===== src/rtl/crc_frame_engine_if.sv =====
// rtl/crc_frame_engine_if.sv - byte stream handshake bundle for crc_frame_engine
// Purpose: one direction of a byte stream with valid/ready flow control.
// Signals: valid (byte present), ready (byte accepted), data[7:0], last (final byte of frame).
// Modports: master drives valid/data/last and observes ready; slave is the mirror.
interface crc_frame_engine_if;
    logic       valid;
    logic       ready;
    logic [7:0] data;
    logic       last;

    modport master (output valid, output data, output last, input ready);
    modport slave  (input valid, input data, input last, output ready);
endinterface


===== src/rtl/crc_frame_engine.sv =====
// rtl/crc_frame_engine.sv - parametrised frame-aware CRC generator/checker
// Purpose: passes a byte stream through a single output register, computes a CRC
//   per frame, appends it (generate mode) or checks the residue (check mode).
// Ports:
//   clk, rst        clock and synchronous active-high reset
//   mode_i          0 = generate, 1 = check; latched on first byte of a frame
//   s               input byte stream (slave)
//   m               output byte stream (master)
//   crc_out_o       final CRC of last completed frame (register ^ XOROUT)
//   res_valid_o     one-cycle pulse when crc_out_o/crc_ok_o are updated
//   crc_ok_o        check-mode verdict of last frame
//   busy_o          frame in progress or output still pending
module crc_frame_engine #(
    parameter int               CRC_W         = 8,
    parameter logic [CRC_W-1:0] POLY          = 'h07,
    parameter logic [CRC_W-1:0] INIT          = '0,
    parameter logic [CRC_W-1:0] XOROUT        = '0,
    parameter bit               REFIN         = 1'b0,
    parameter logic [CRC_W-1:0] CHECK_RESIDUE = '0
) (
    input  logic             clk,
    input  logic             rst,
    input  logic             mode_i,
    crc_frame_engine_if.slave  s,
    crc_frame_engine_if.master m,
    output logic [CRC_W-1:0] crc_out_o,
    output logic             res_valid_o,
    output logic             crc_ok_o,
    output logic             busy_o
);
    localparam logic [2:0] NB_C   = 3'(CRC_W / 8);
    localparam logic [2:0] LAST_C = 3'(CRC_W / 8 - 1);

    typedef enum logic [1:0] {S_IDLE, S_DATA, S_END, S_APPEND} state_t;

    state_t           state_q, state_d;
    logic             mode_q, mode_d;
    logic [CRC_W-1:0] crc_q, crc_d;
    logic [CRC_W-1:0] crc_out_q, crc_out_d;
    logic             crc_ok_q, crc_ok_d;
    logic [7:0]       odata_q, odata_d;
    logic             olast_q, olast_d;
    logic             ovalid_q, ovalid_d;
    logic [2:0]       cnt_q, cnt_d;

    logic             out_free, s_fire, m_fire, mode_eff, crc_load;
    logic [CRC_W-1:0] crc_next, crc_shift;

    // Eight serial shift-left steps unrolled into one cycle.
    function automatic logic [CRC_W-1:0] crc_byte(input logic [CRC_W-1:0] c_in,
                                                  input logic [7:0] d);
        logic [CRC_W-1:0] c;
        logic             fb;
        c = c_in;
        for (int i = 0; i < 8; i++) begin
            fb = c[CRC_W-1] ^ (REFIN ? d[i] : d[7-i]);
            c  = {c[CRC_W-2:0], 1'b0} ^ (fb ? POLY : '0);
        end
        return c;
    endfunction

    assign out_free  = !ovalid_q || m.ready;
    assign s.ready   = !rst && (state_q == S_IDLE || state_q == S_DATA) && out_free;
    assign s_fire    = s.valid && s.ready;
    assign m_fire    = ovalid_q && m.ready;
    // Mode is taken live only on the first byte; afterwards the latched copy rules.
    assign mode_eff  = (state_q == S_IDLE) ? mode_i : mode_q;
    assign crc_next  = crc_byte(crc_q, s.data);
    // Byte cnt_q of crc_out_q counted from the most-significant end.
    assign crc_shift = crc_out_q << (8 * cnt_q);

    assign m.valid     = ovalid_q;
    assign m.data      = odata_q;
    assign m.last      = olast_q;
    assign crc_out_o   = crc_out_q;
    assign crc_ok_o    = crc_ok_q;
    assign res_valid_o = (state_q == S_END);
    assign busy_o      = (state_q != S_IDLE) || ovalid_q;

    always_comb begin
        state_d   = state_q;
        mode_d    = mode_q;
        crc_d     = crc_q;
        crc_out_d = crc_out_q;
        crc_ok_d  = crc_ok_q;
        odata_d   = odata_q;
        olast_d   = olast_q;
        ovalid_d  = ovalid_q;
        cnt_d     = cnt_q;
        crc_load  = 1'b0;

        case (state_q)
            S_IDLE, S_DATA: begin
                if (s_fire) begin
                    mode_d  = mode_eff;
                    crc_d   = crc_next;
                    state_d = S_DATA;
                    if (s.last) begin
                        // Results are latched here so they are already valid
                        // during the res_valid pulse in END.
                        state_d   = S_END;
                        crc_d     = INIT;
                        crc_out_d = crc_next ^ XOROUT;
                        crc_ok_d  = mode_eff && (crc_next == CHECK_RESIDUE);
                    end
                end
            end
            S_END: begin
                if (mode_q) begin
                    state_d = S_IDLE;
                end else begin
                    state_d  = S_APPEND;
                    crc_load = out_free;
                end
            end
            S_APPEND: begin
                crc_load = (cnt_q < NB_C) && out_free;
                if (m_fire && olast_q) begin
                    state_d = S_IDLE;
                    cnt_d   = '0;
                end
            end
            default: state_d = S_IDLE;
        endcase

        if (s_fire) begin
            odata_d  = s.data;
            olast_d  = mode_eff && s.last;
            ovalid_d = 1'b1;
        end else if (crc_load) begin
            odata_d  = crc_shift[CRC_W-1 -: 8];
            olast_d  = (cnt_q == LAST_C);
            ovalid_d = 1'b1;
            cnt_d    = cnt_q + 3'd1;
        end else if (m_fire) begin
            ovalid_d = 1'b0;
        end
    end

    always_ff @(posedge clk) begin
        if (rst) begin
            state_q   <= S_IDLE;
            mode_q    <= 1'b0;
            crc_q     <= INIT;
            crc_out_q <= '0;
            crc_ok_q  <= 1'b0;
            odata_q   <= '0;
            olast_q   <= 1'b0;
            ovalid_q  <= 1'b0;
            cnt_q     <= '0;
        end else begin
            state_q   <= state_d;
            mode_q    <= mode_d;
            crc_q     <= crc_d;
            crc_out_q <= crc_out_d;
            crc_ok_q  <= crc_ok_d;
            odata_q   <= odata_d;
            olast_q   <= olast_d;
            ovalid_q  <= ovalid_d;
            cnt_q     <= cnt_d;
        end
    end
endmodule


===== src/flat_wrapper.sv =====
// flat-port wrapper written by rule: the top's interface ports become plain ports
module crc_frame_engine_flat 
#(
    parameter int               CRC_W         = 8,
    parameter logic [CRC_W-1:0] POLY          = 'h07,
    parameter logic [CRC_W-1:0] INIT          = '0,
    parameter logic [CRC_W-1:0] XOROUT        = '0,
    parameter bit               REFIN         = 1'b0,
    parameter logic [CRC_W-1:0] CHECK_RESIDUE = '0
)
  (clk, rst, mode_i, crc_out_o, res_valid_o, crc_ok_o, busy_o, s_valid, s_data, s_last, s_ready, m_valid, m_data, m_last, m_ready);
  crc_frame_engine_if s_i ();
  crc_frame_engine_if m_i ();
  input  logic clk;
  input  logic rst;
  input  logic mode_i;
  output logic [CRC_W-1:0] crc_out_o;
  output logic res_valid_o;
  output logic crc_ok_o;
  output logic busy_o;
  input wire logic [$bits(s_i.valid)-1:0] s_valid;
  input wire logic [$bits(s_i.data)-1:0] s_data;
  input wire logic [$bits(s_i.last)-1:0] s_last;
  output wire logic [$bits(s_i.ready)-1:0] s_ready;
  output wire logic [$bits(m_i.valid)-1:0] m_valid;
  output wire logic [$bits(m_i.data)-1:0] m_data;
  output wire logic [$bits(m_i.last)-1:0] m_last;
  input wire logic [$bits(m_i.ready)-1:0] m_ready;
  assign s_i.valid = s_valid;
  assign s_i.data = s_data;
  assign s_i.last = s_last;
  assign s_ready = s_i.ready;
  assign m_valid = m_i.valid;
  assign m_data = m_i.data;
  assign m_last = m_i.last;
  assign m_i.ready = m_ready;
  crc_frame_engine #(.CRC_W(CRC_W), .POLY(POLY), .INIT(INIT), .XOROUT(XOROUT), .REFIN(REFIN), .CHECK_RESIDUE(CHECK_RESIDUE)) u_core (.clk(clk), .rst(rst), .mode_i(mode_i), .s(s_i), .m(m_i), .crc_out_o(crc_out_o), .res_valid_o(res_valid_o), .crc_ok_o(crc_ok_o), .busy_o(busy_o));
endmodule

===== config.mk =====
export PLATFORM = asap7
export DESIGN_NAME = crc_frame_engine_flat
export DESIGN_NICKNAME = d
export VERILOG_FILES = /design/src/rtl/crc_frame_engine_if.sv /design/src/rtl/crc_frame_engine.sv /design/src/flat_wrapper.sv
export SDC_FILE = /design/constraint.sdc
export NUM_CORES = 1
export LEC_CHECK = 0
export ABC_AREA = 1
export BUFFER_PORTS_ARGS = -buffer_cell BUFx3_ASAP7_75t_R
export CAP_MARGIN = 30
export CORE_UTILIZATION = 43
export CORNER = TC
export DETAILED_ROUTE_END_ITERATION = 8
export GPL_ROUTABILITY_DRIVEN = 1
export PLACE_DENSITY = 0.63
export REMOVE_ABC_BUFFERS = 1
export SYNTH_ARGS = -nofsm -noshare
export SYNTH_HDL_FRONTEND = slang
export SYNTH_SLANG_ARGS = --single-unit

===== constraint.sdc =====
# times in ps, capacitances in fF
create_clock -name clk -period 490 [get_ports clk]
set_input_delay 24.5 -clock clk [delete_from_list [all_inputs] [get_ports clk]]
set_output_delay 24.5 -clock clk [all_outputs]
set_load 10 [all_outputs]

==> flow_summary.json, run 1 <==
{
  "cts.repair.resized": 0,
  "clk_pin_slew_ps": 32,
  "worstMarginPinSlew_ps": 131,
  "detailroute.wirelength.m3_um": 227,
  "layout_min_cycle_time_ps": 375,
  "fmax_mhz": 2670,
  "finalNonFillerCells": 326,
  "grt_overflow": 0,
  "ys_warn_count": 1,
  "diodes": 0,
  "fp-row-count": 29,
  "grt_pass1_vias": 1852,
  "grt_max_degree": 20,
  "power-per-cell-area_mw_per_mm2": 7000,
  "cts_buffers": 5,
  "wl_per_cell_um": 1.63,
  "antenna_left": 0,
  "path_class": "register to register",
  "ys_top_cells_by_area": "DFFHQNx1 34%, XOR2x2 8.5%, NAND2x1 8.0%",
  "yosysUniqueCellTypes": 28,
  "outcome": "finished clean",
  "max-vdd-ir-drop_mv": 1.35,
  "via_count": 1947,
  "htreeDepth": 2,
  "clockRootBuffer": "BUFx2",
  "drt-pass1-iter-count": 2,
  "period_share": 0.765,
  "die_height_um": 10.1,
  "insertion_delay_ps": 51,
  "rsz0062_at_grt": "false",
  "dr.first_iter.drc_count": 26,
  "seq_area_frac_synth": 0.338,
  "nFillCells": 340,
  "wl_m2_um": 237,
  "multiInputGateArea_um2": 16.4,
  "drive_gt1_frac": 0.403,
  "grt_pass1_wl_um": 878,
  "yosys.area.top_type": "DFFHQNx1",
  "synthTopCellsByCount": "37 x INVx1, 33 x DFFHQNx1, 26 x NAND2x1",
  "ys_seq_elements": 33,
  "drt_wl_total_um": 531,
  "cts_tree": "done",
  "dpl.cell_count": 314,
  "finClkSkew_ps": 5.02,
  "cp_max_fo": 12,
  "route.detailed.drc": 0,
  "finalSetupViolCount": 0,
  "netlist.area_leader.share": 0.338,
  "fin_nets": 282,
  "min_path_type": "input port to register",
  "dieWidth_um": 10.1,
  "wl_m4_um": 48,
  "netlist_instances": 228,
  "async_flop_share": 0,
  "dp_hpwl_um": 421,
  "power_leakage_nw": 29.9,
  "synth-main-ff-cell": "DFFHQNx1",
  "yosysMostFrequentCell": "INVx1",
  "grt_util_all_layers": 0.0690,
  "viasPerCell": 5.97,
  "cts_sinks": 33,
  "post_synth.cell_area_avg_um2": 0.125,
  "cp_data_arrival_time_ps": 425,
  "seq_area_um2": 9.62,
  "syn_area_um2": 28.5,
  "setup_tns_ps": 0,
  "portBuffers": 35,
  "endpoint_kind": "register",
  "maxCapViolCount": 0,
  "coreArea_um2": 63.4,
  "startpoint_type": "register",
  "hold_violations": 0,
  "start_util": 0.449,
  "drv_slew": 0,
  "routabilityCongestion": 0.540,
  "cp.required_ps": 540,
  "relSlewSlack": 0.592,
  "clockBufferDepth": 2,
  "num_io_pins": 36,
  "dieArea_um2": 103,
  "area_delta_synth_final_pct": 17.7
}
state kept, by name, summed over array words and instances, names as in the netlist:
signal and cells:
u_core.crc_out_o 8, u_core.crc_ok_o 1, u_core.m.valid 1, u_core.m.last 1, u_core.state_q 2, u_core.crc_q 8, u_core.m.data 8, u_core.mode_q 1
u_core.cnt_q 3
where the power goes:
part           switching, mW  internal [mW]
registers            0.00482         0.0890
clock network         0.0265         0.0161
logic                 0.0592         0.0388
cell type report:
| class | instances | area share |
|---|---|---|
| sequential | 33 | 0.287 |
| clock buffer | 7 | 0.0165 |
| multi-input combinational | 148 | 0.489 |
| timing repair buffer | 40 | 0.102 |
| inverter | 40 | 0.0540 |
| tap | 58 | 0.0505 |
metal layers:
layer	vias up	GRT usage	part of all wire
M1	797	-	-
M2	1032	0.176	0.45
M3	89	0.117	0.43
M4	29	0.0231	0.090
M5	0	0.0237	0.036
M6	0	0	0
M7	-	0	0
worst max-delay path: stages (launching register included):
cell	delay [ps]
DFFHQNx1	70
INVx1	23
OR4x1	75
INVx2	59
NOR2x1	74
OR3x1	46
AND2x2	20
cells by family after synthesis:
family,Yosys count,share of synthesized area
buffers and inverters,47,0.0861
xor gates and xnor gates,22,0.126
DFF,33,0.338
and+or+nand+nor,67,0.218
AOI/OAI and AO/OA,59,0.232
final timing paths:
kind,start,to,cells after the start,slack (ps)
setup / recovery,u_core.state_q[1]$_SDFFE_PP0P_,u_core.m.last$_SDFFE_PP0P_,6,115
hold / removal,rst,u_core.crc_ok_o$_SDFFE_PP0P_,2,0.4
setup reg to reg,u_core.state_q[1]$_SDFFE_PP0P_,u_core.m.last$_SDFFE_PP0P_,6,115
hold reg to reg,u_core.m.data[0]$_SDFFE_PP0P_,u_core.m.data[0]$_SDFFE_PP0P_,3,66
cell usage in the layout, fill, tap and decap left out:
master,n
DFFHQNx1,33
OAI21x1,2
AO22x1,6
XOR2x1,3
NAND3x1,1
OA211x2,4
NAND2x1,26
AOI21x1,17
NOR2x2,1
OR3x1,3
NOR3x1,1
BUFx4f,1
INVx3,1
AOI22x1,4
AND3x1,6
XOR2x2,15
INVx1,37
AO21x1,7
NOR2x1,13
AND3x2,1
NAND2x2,2
BUFx2,11
OA21x2,19
BUFx3,35
OR4x1,1
INVx2,2
XNOR2x2,4
AND2x2,12
through the flow:
step / utilization / power, mW / area (µm²) / hold slack, ps / setup WS (ps)
floorplan: - / 0.176 / 27.8 / 19.2 / 157
global placement: 0.514 / 0.195 / 32.6 / 53.0 / 127
detailed placement: 0.514 / 0.195 / 32.6 / 53.6 / 119
CTS: 0.528 / 0.236 / 33.5 / 0.784 / 116
global route: 0.528 / 0.242 / 33.5 / 1.24 / 99.9
finish: 0.528 / 0.235 / 33.5 / 0.444 / 115
what timing repair did:
action,4_1_cts,5_1_grt
hold buffers,5,0
setup buffers,0,0
hold endpoints to repair,6,0
setup endpoints to repair,0,0
No activity file was read; power rests on OpenSTA's default activity.
==> run 2, diff against run 1 <==
--- a/config.mk
+++ b/config.mk
@@ -12,7 +12,7 @@
 export CORNER = TC
 export DETAILED_ROUTE_END_ITERATION = 8
 export GPL_ROUTABILITY_DRIVEN = 1
-export PLACE_DENSITY = 0.63
+export PLACE_DENSITY = 0.65
 export REMOVE_ABC_BUFFERS = 1
 export SYNTH_ARGS = -nofsm -noshare
 export SYNTH_HDL_FRONTEND = slang
==> constraint.sdc (replaced) <==
# times in ps, capacitances in fF
create_clock -name clk -period 310 [get_ports clk]
set_input_delay 15.5 -clock clk [delete_from_list [all_inputs] [get_ports clk]]
set_output_delay 15.5 -clock clk [all_outputs]
set_load 10 [all_outputs]
==> flow_summary.json, run 2 (same netlist as run 1, synthesis figures left out) <==
{
  "power-per-cell-area_mw_per_mm2": 11000,
  "hold_violations": 0,
  "clockBufferDepth": 2,
  "grt_pass1_vias": 1859,
  "rrSetupSlack_ps": 25,
  "drt_wl_total_um": 549,
  "fin_nets": 293,
  "drv_slew": 0,
  "worstMarginPinSlew_ps": 132,
  "fmax_mhz": 3510,
  "wl_per_cell_um": 1.62,
  "postLayoutCellArea_um2": 34.4,
  "cts.repair.resized": 0,
  "postPlaceCellArea_um2": 33.0,
  "min_path_type": "input port to register",
  "htreeDepth": 2,
  "clockRootBuffer": "BUFx2",
  "cts_buffers": 5,
  "cp_max_fo": 8,
  "routabilityCongestion": 0.526,
  "maxCapViolCount": 0,
  "viasPerCell": 5.79,
  "whs_path_depth": 4,
  "relSlewSlack": 0.586,
  "drt-pass1-iter-count": 2,
  "rsz0062_at_grt": "false",
  "worst-r2r-cell-count": 7,
  "finalNonFillerCells": 338,
  "startpoint_type": "register",
  "grt_overflow": 0,
  "route.detailed.drc": 0,
  "fin_util": 0.543,
  "finalSetupViolCount": 0,
  "period_share": 0.918,
  "dieWidth_um": 10.1,
  "area_delta_synth_final_pct": 21.0,
  "dp_hpwl_um": 425,
  "setup_tns_ps": 0,
  "holdPathEnd": "u_core.m.data[5]$_SDFFE_PP0P_",
  "path_class": "register to register",
  "grt_pass1_wl_um": 898,
  "dr.first_iter.drc_count": 48,
  "max-vdd-ir-drop_mv": 2.62,
  "clk_pin_slew_ps": 33,
  "drive_gt1_frac": 0.429,
  "fp-row-count": 29,
  "hold_start": "s_data[5]",
  "finClkSkew_ps": 4.94,
  "dieArea_um2": 103,
  "coreArea_um2": 63.4,
  "grt_max_degree": 20,
  "dpl.cell_count": 319,
  "die_height_um": 10.1,
  "insertion_delay_ps": 52,
  "antenna_left": 0,
  "r2r-end": "u_core.m.data[5]$_SDFFE_PP0P_",
  "power_leakage_nw": 31.1,
  "grt_util_all_layers": 0.0713,
  "r2r_start": "u_core.state_q[0]$_SDFFE_PP0P_",
  "endpoint_kind": "register",
  "diodes": 0,
  "layout_commonest_cell": "BUFx3",
  "cts_tree": "done",
  "via_count": 1958,
  "start_util": 0.449,
  "cts_sinks": 33,
  "final_cell_mix": "40 x BUFx3, 37 x INVx1, 33 x DFFHQNx1",
  "outcome": "finished clean",
  "layout_min_cycle_time_ps": 285,
  "portBuffers": 35,
  "cp_data_arrival_time_ps": 321,
  "num_io_pins": 36,
  "cp.required_ps": 347
}
run 2: cell count changes in the layout (fill, tap and decap cells not counted):
cell,delta
BUFx3,+5
INVx3,+1
BUFx2,+6
run 2: layer usage:
metal / wire, µm / track usage / vias up
M1: - / - / 821
M2: 233 / 0.172 / 1008
M3: 251 / 0.130 / 99
M4: 42 / 0.0199 / 30
M5: 22 / 0.0270 / 0
M6: 0 / 0 / 0
M7: 0 / 0 / -
run 2: how the worst max path moves through the flow:
stage          cells after the start  slack, ps                            from                                to
2_1_floorplan                      6        -23  u_core.state_q[1]$_SDFFE_PP0P_        u_core.m.last$_SDFFE_PP0P_
5_1_grt                            7         12  u_core.state_q[0]$_SDFFE_PP0P_     u_core.m.data[5]$_SDFFE_PP0P_
3_3_place_gp                       7         29  u_core.state_q[0]$_SDFFE_PP0P_     u_core.m.data[5]$_SDFFE_PP0P_
4_1_cts                            7         25  u_core.state_q[0]$_SDFFE_PP0P_     u_core.m.data[5]$_SDFFE_PP0P_
6_report                           7         25  u_core.state_q[0]$_SDFFE_PP0P_     u_core.m.data[5]$_SDFFE_PP0P_
3_5_place_dp                       7         29  u_core.state_q[1]$_SDFFE_PP0P_  u_core.crc_out_o[4]$_SDFFE_PP0P_
run 2: where the power goes:
group,switching [mW],internal (mW)
combinational,0.0950,0.0644
clock,0.0446,0.0267
sequential,0.00763,0.141
total,0.147,0.232
run 2: stage by stage:
stage | power [mW] | setup WS, ps | hold WS (ps)
floorplan | 0.279 | -22.8 | 10.2
finish | 0.379 | 25.5 | 2.86
global route | 0.391 | 12.0 | 1.40
global placement | 0.311 | 28.8 | 43.3
CTS | 0.380 | 25.5 | 0.125
detailed placement | 0.311 | 29.0 | 43.4
run 2: worst max-delay path, cell delays in order, from the launching register on:
cell and delay [ps]:
DFFHQNx1 71, NOR2x1 35, AND3x1 29, OA21x2 37, NOR2x1 27, BUFx3 38, AOI22x1 15, AOI21x1 15
run 2: area by class of cell:
type                       instances  area (µm²)
clock inverter                     1      0.0729
fill                             338        29.0
clock buffer                       7       0.554
sequential                        33        9.62
multi-input combinational        148        16.4
tap                               58        1.69
inverter                          40        1.81
timing repair buffer              51        4.30
run 2: what timing repair did:
| action | in CTS | in global routing |
|---|---|---|
| hold buffers | 10 | 1 |
| hold endpoints to repair | 9 | 1 |
| setup buffers | 0 | 0 |
| setup endpoints to repair | 0 | 0 |
==> run 3, diff against run 2 <==
--- a/config.mk
+++ b/config.mk
@@ -12,7 +12,7 @@
 export CORNER = TC
 export DETAILED_ROUTE_END_ITERATION = 8
 export GPL_ROUTABILITY_DRIVEN = 1
-export PLACE_DENSITY = 0.65
+export PLACE_DENSITY = 0.67
 export REMOVE_ABC_BUFFERS = 1
 export SYNTH_ARGS = -nofsm -noshare
 export SYNTH_HDL_FRONTEND = slang
==> flow_summary.json, run 3 (same netlist as run 1, synthesis figures left out) <==
{
  "worst-r2r-cell-count": 7,
  "grt_util_all_layers": 0.0693,
  "holdPathEnd": "u_core.m.data[3]$_SDFFE_PP0P_",
  "wl_per_cell_um": 1.62,
  "worst_path_largest_cell_delay_ps": 71,
  "cp.depth": 7,
  "path_class": "register to register",
  "num_io_pins": 36,
  "fmax_mhz": 3430,
  "cp_max_fo": 14,
  "insertion_delay_ps": 52,
  "diodes": 0,
  "coreArea_um2": 63.4,
  "finalNonFillerCells": 338,
  "via_count": 2033,
  "finClkSkew_ps": 5.01,
  "whs_path_depth": 4,
  "layout_commonest_cell": "BUFx3",
  "worstMarginPinSlew_ps": 126,
  "max-vdd-ir-drop_mv": 2.34,
  "htreeDepth": 2,
  "grt_use_m2": 0.172,
  "wl_m4_um": 48,
  "grt_use_m4": 0.0207,
  "final_cell_mix": "39 x BUFx3, 37 x INVx1, 33 x DFFHQNx1",
  "layout_min_cycle_time_ps": 292,
  "power_leakage_nw": 31.4,
  "fin_nets": 293,
  "nFillCells": 365,
  "min_path_type": "input port to register",
  "r2r_start": "u_core.state_q[1]$_SDFFE_PP0P_",
  "area_delta_synth_final_pct": 21.7,
  "finalSetupViolCount": 0,
  "viasPerCell": 6.01,
  "cts_buffers": 5,
  "antenna_left": 0,
  "clockBufferDepth": 2,
  "clockRootBuffer": "BUFx2",
  "endpoint_kind": "register",
  "power-per-cell-area_mw_per_mm2": 11500,
  "dp_hpwl_um": 414,
  "r2r-end": "u_core.crc_out_o[0]$_SDFFE_PP0P_",
  "routabilityCongestion": 0.535,
  "busiest_layer": "M2",
  "period_share": 0.941,
  "rsz0062_at_grt": "false",
  "drv_slew": 0,
  "cts_tree": "done",
  "dieWidth_um": 10.1,
  "die_height_um": 10.1,
  "postLayoutCellArea_um2": 34.6,
  "drt-pass1-iter-count": 4,
  "drt_wl_total_um": 547,
  "outcome": "finished clean",
  "relSlewSlack": 0.606,
  "dpl.cell_count": 318,
  "ctsHoldBuffers": 11,
  "portBuffers": 35,
  "start_util": 0.449,
  "cp_data_arrival_time_ps": 333,
  "postPlaceCellArea_um2": 32.9,
  "drive_gt1_frac": 0.429,
  "critical_path_buf_inv_count": 3,
  "dr.first_iter.drc_count": 27,
  "clk_pin_slew_ps": 32,
  "total_power_mw": 0.398,
  "cp.required_ps": 351,
  "grt_overflow": 0,
  "route.detailed.drc": 0,
  "m3_usage": 0.120,
  "hold_start": "s_data[3]",
  "detailroute.wirelength.m3_um": 240,
  "startpoint_type": "register",
  "maxCapViolCount": 0,
  "hold_violations": 0,
  "setup_tns_ps": 0,
  "cp_cell_sequence": "INVx1 -> OR4x1 -> INVx2 -> NAND2x2 -> INVx2 -> OA21x2 -> OA21x2",
  "fp-row-count": 29,
  "cp_top_family": "simple AND/OR/NAND/NOR gates",
  "rrSetupSlack_ps": 18,
  "cts.repair.resized": 0,
  "grt_max_degree": 20,
  "dieArea_um2": 103,
  "grt_pass1_wl_um": 882,
  "grt_pass1_vias": 1888,
  "postCtsSetupRepairBufs": 0,
  "cts_sinks": 33,
  "wl_m2_um": 231,
  "crit_slowest_cell": "DFFHQNx1"
}
-- run 3: area by class of cell --
| class | instances | area, µm² | share of cell area |
|---|---|---|---|
| tap | 58 | 1.69 | 0.0488 |
| inverter | 40 | 1.81 | 0.0522 |
| clock buffer | 8 | 0.846 | 0.0244 |
| sequential | 33 | 9.62 | 0.278 |
| timing repair buffer | 51 | 4.29 | 0.124 |
| multi-input combinational | 148 | 16.4 | 0.473 |
-- run 3: worst max-delay path by stage --
| stage | startpoint | to | slack (ps) |
|---|---|---|---|
| CTS | u_core.state_q[1]$_SDFFE_PP0P_ | u_core.crc_out_o[6]$_SDFFE_PP0P_ | 17 |
| global placement | u_core.state_q[1]$_SDFFE_PP0P_ | u_core.crc_out_o[6]$_SDFFE_PP0P_ | 24 |
| finish | u_core.state_q[1]$_SDFFE_PP0P_ | u_core.crc_out_o[0]$_SDFFE_PP0P_ | 18 |
| detailed placement | u_core.state_q[1]$_SDFFE_PP0P_ | u_core.crc_out_o[3]$_SDFFE_PP0P_ | 16 |
| floorplan | u_core.state_q[1]$_SDFFE_PP0P_ | u_core.m.last$_SDFFE_PP0P_ | -23 |
| global route | u_core.state_q[1]$_SDFFE_PP0P_ | u_core.crc_out_o[1]$_SDFFE_PP0P_ | 7 |
-- run 3: through the flow --
step,hold WS (ps),utilization,worst slack (ps)
2_1_floorplan,10.2,-,-22.8
3_3_place_gp,43.4,0.519,23.7
3_5_place_dp,43.7,0.519,16.1
4_1_cts,0.104,0.545,17.3
5_1_grt,0.802,0.546,7.46
6_report,2.05,0.546,18.3
-- run 3: worst reg2reg max path, stage delays in order (launching register included) --
cell and delay [ps]:
DFFHQNx1 71, INVx1 24, OR4x1 46, INVx2 30, NAND2x2 36, INVx2 27, OA21x2 27, OA21x2 21
-- run 3: report_power, final --
| part | leakage, nW | internal (mW) | switching, mW |
|---|---|---|---|
| logic | 23.0 | 0.0643 | 0.0951 |
| registers | 7.32 | 0.141 | 0.00761 |
| clock network | 1.02 | 0.0464 | 0.0437 |
-- run 3: per-layer routing --
layer	vias up	part of all wire
M7	-	0
M5	0	0.049
M4	27	0.088
M3	119	0.44
M6	0	0
M2	1065	0.42
M1	822	-
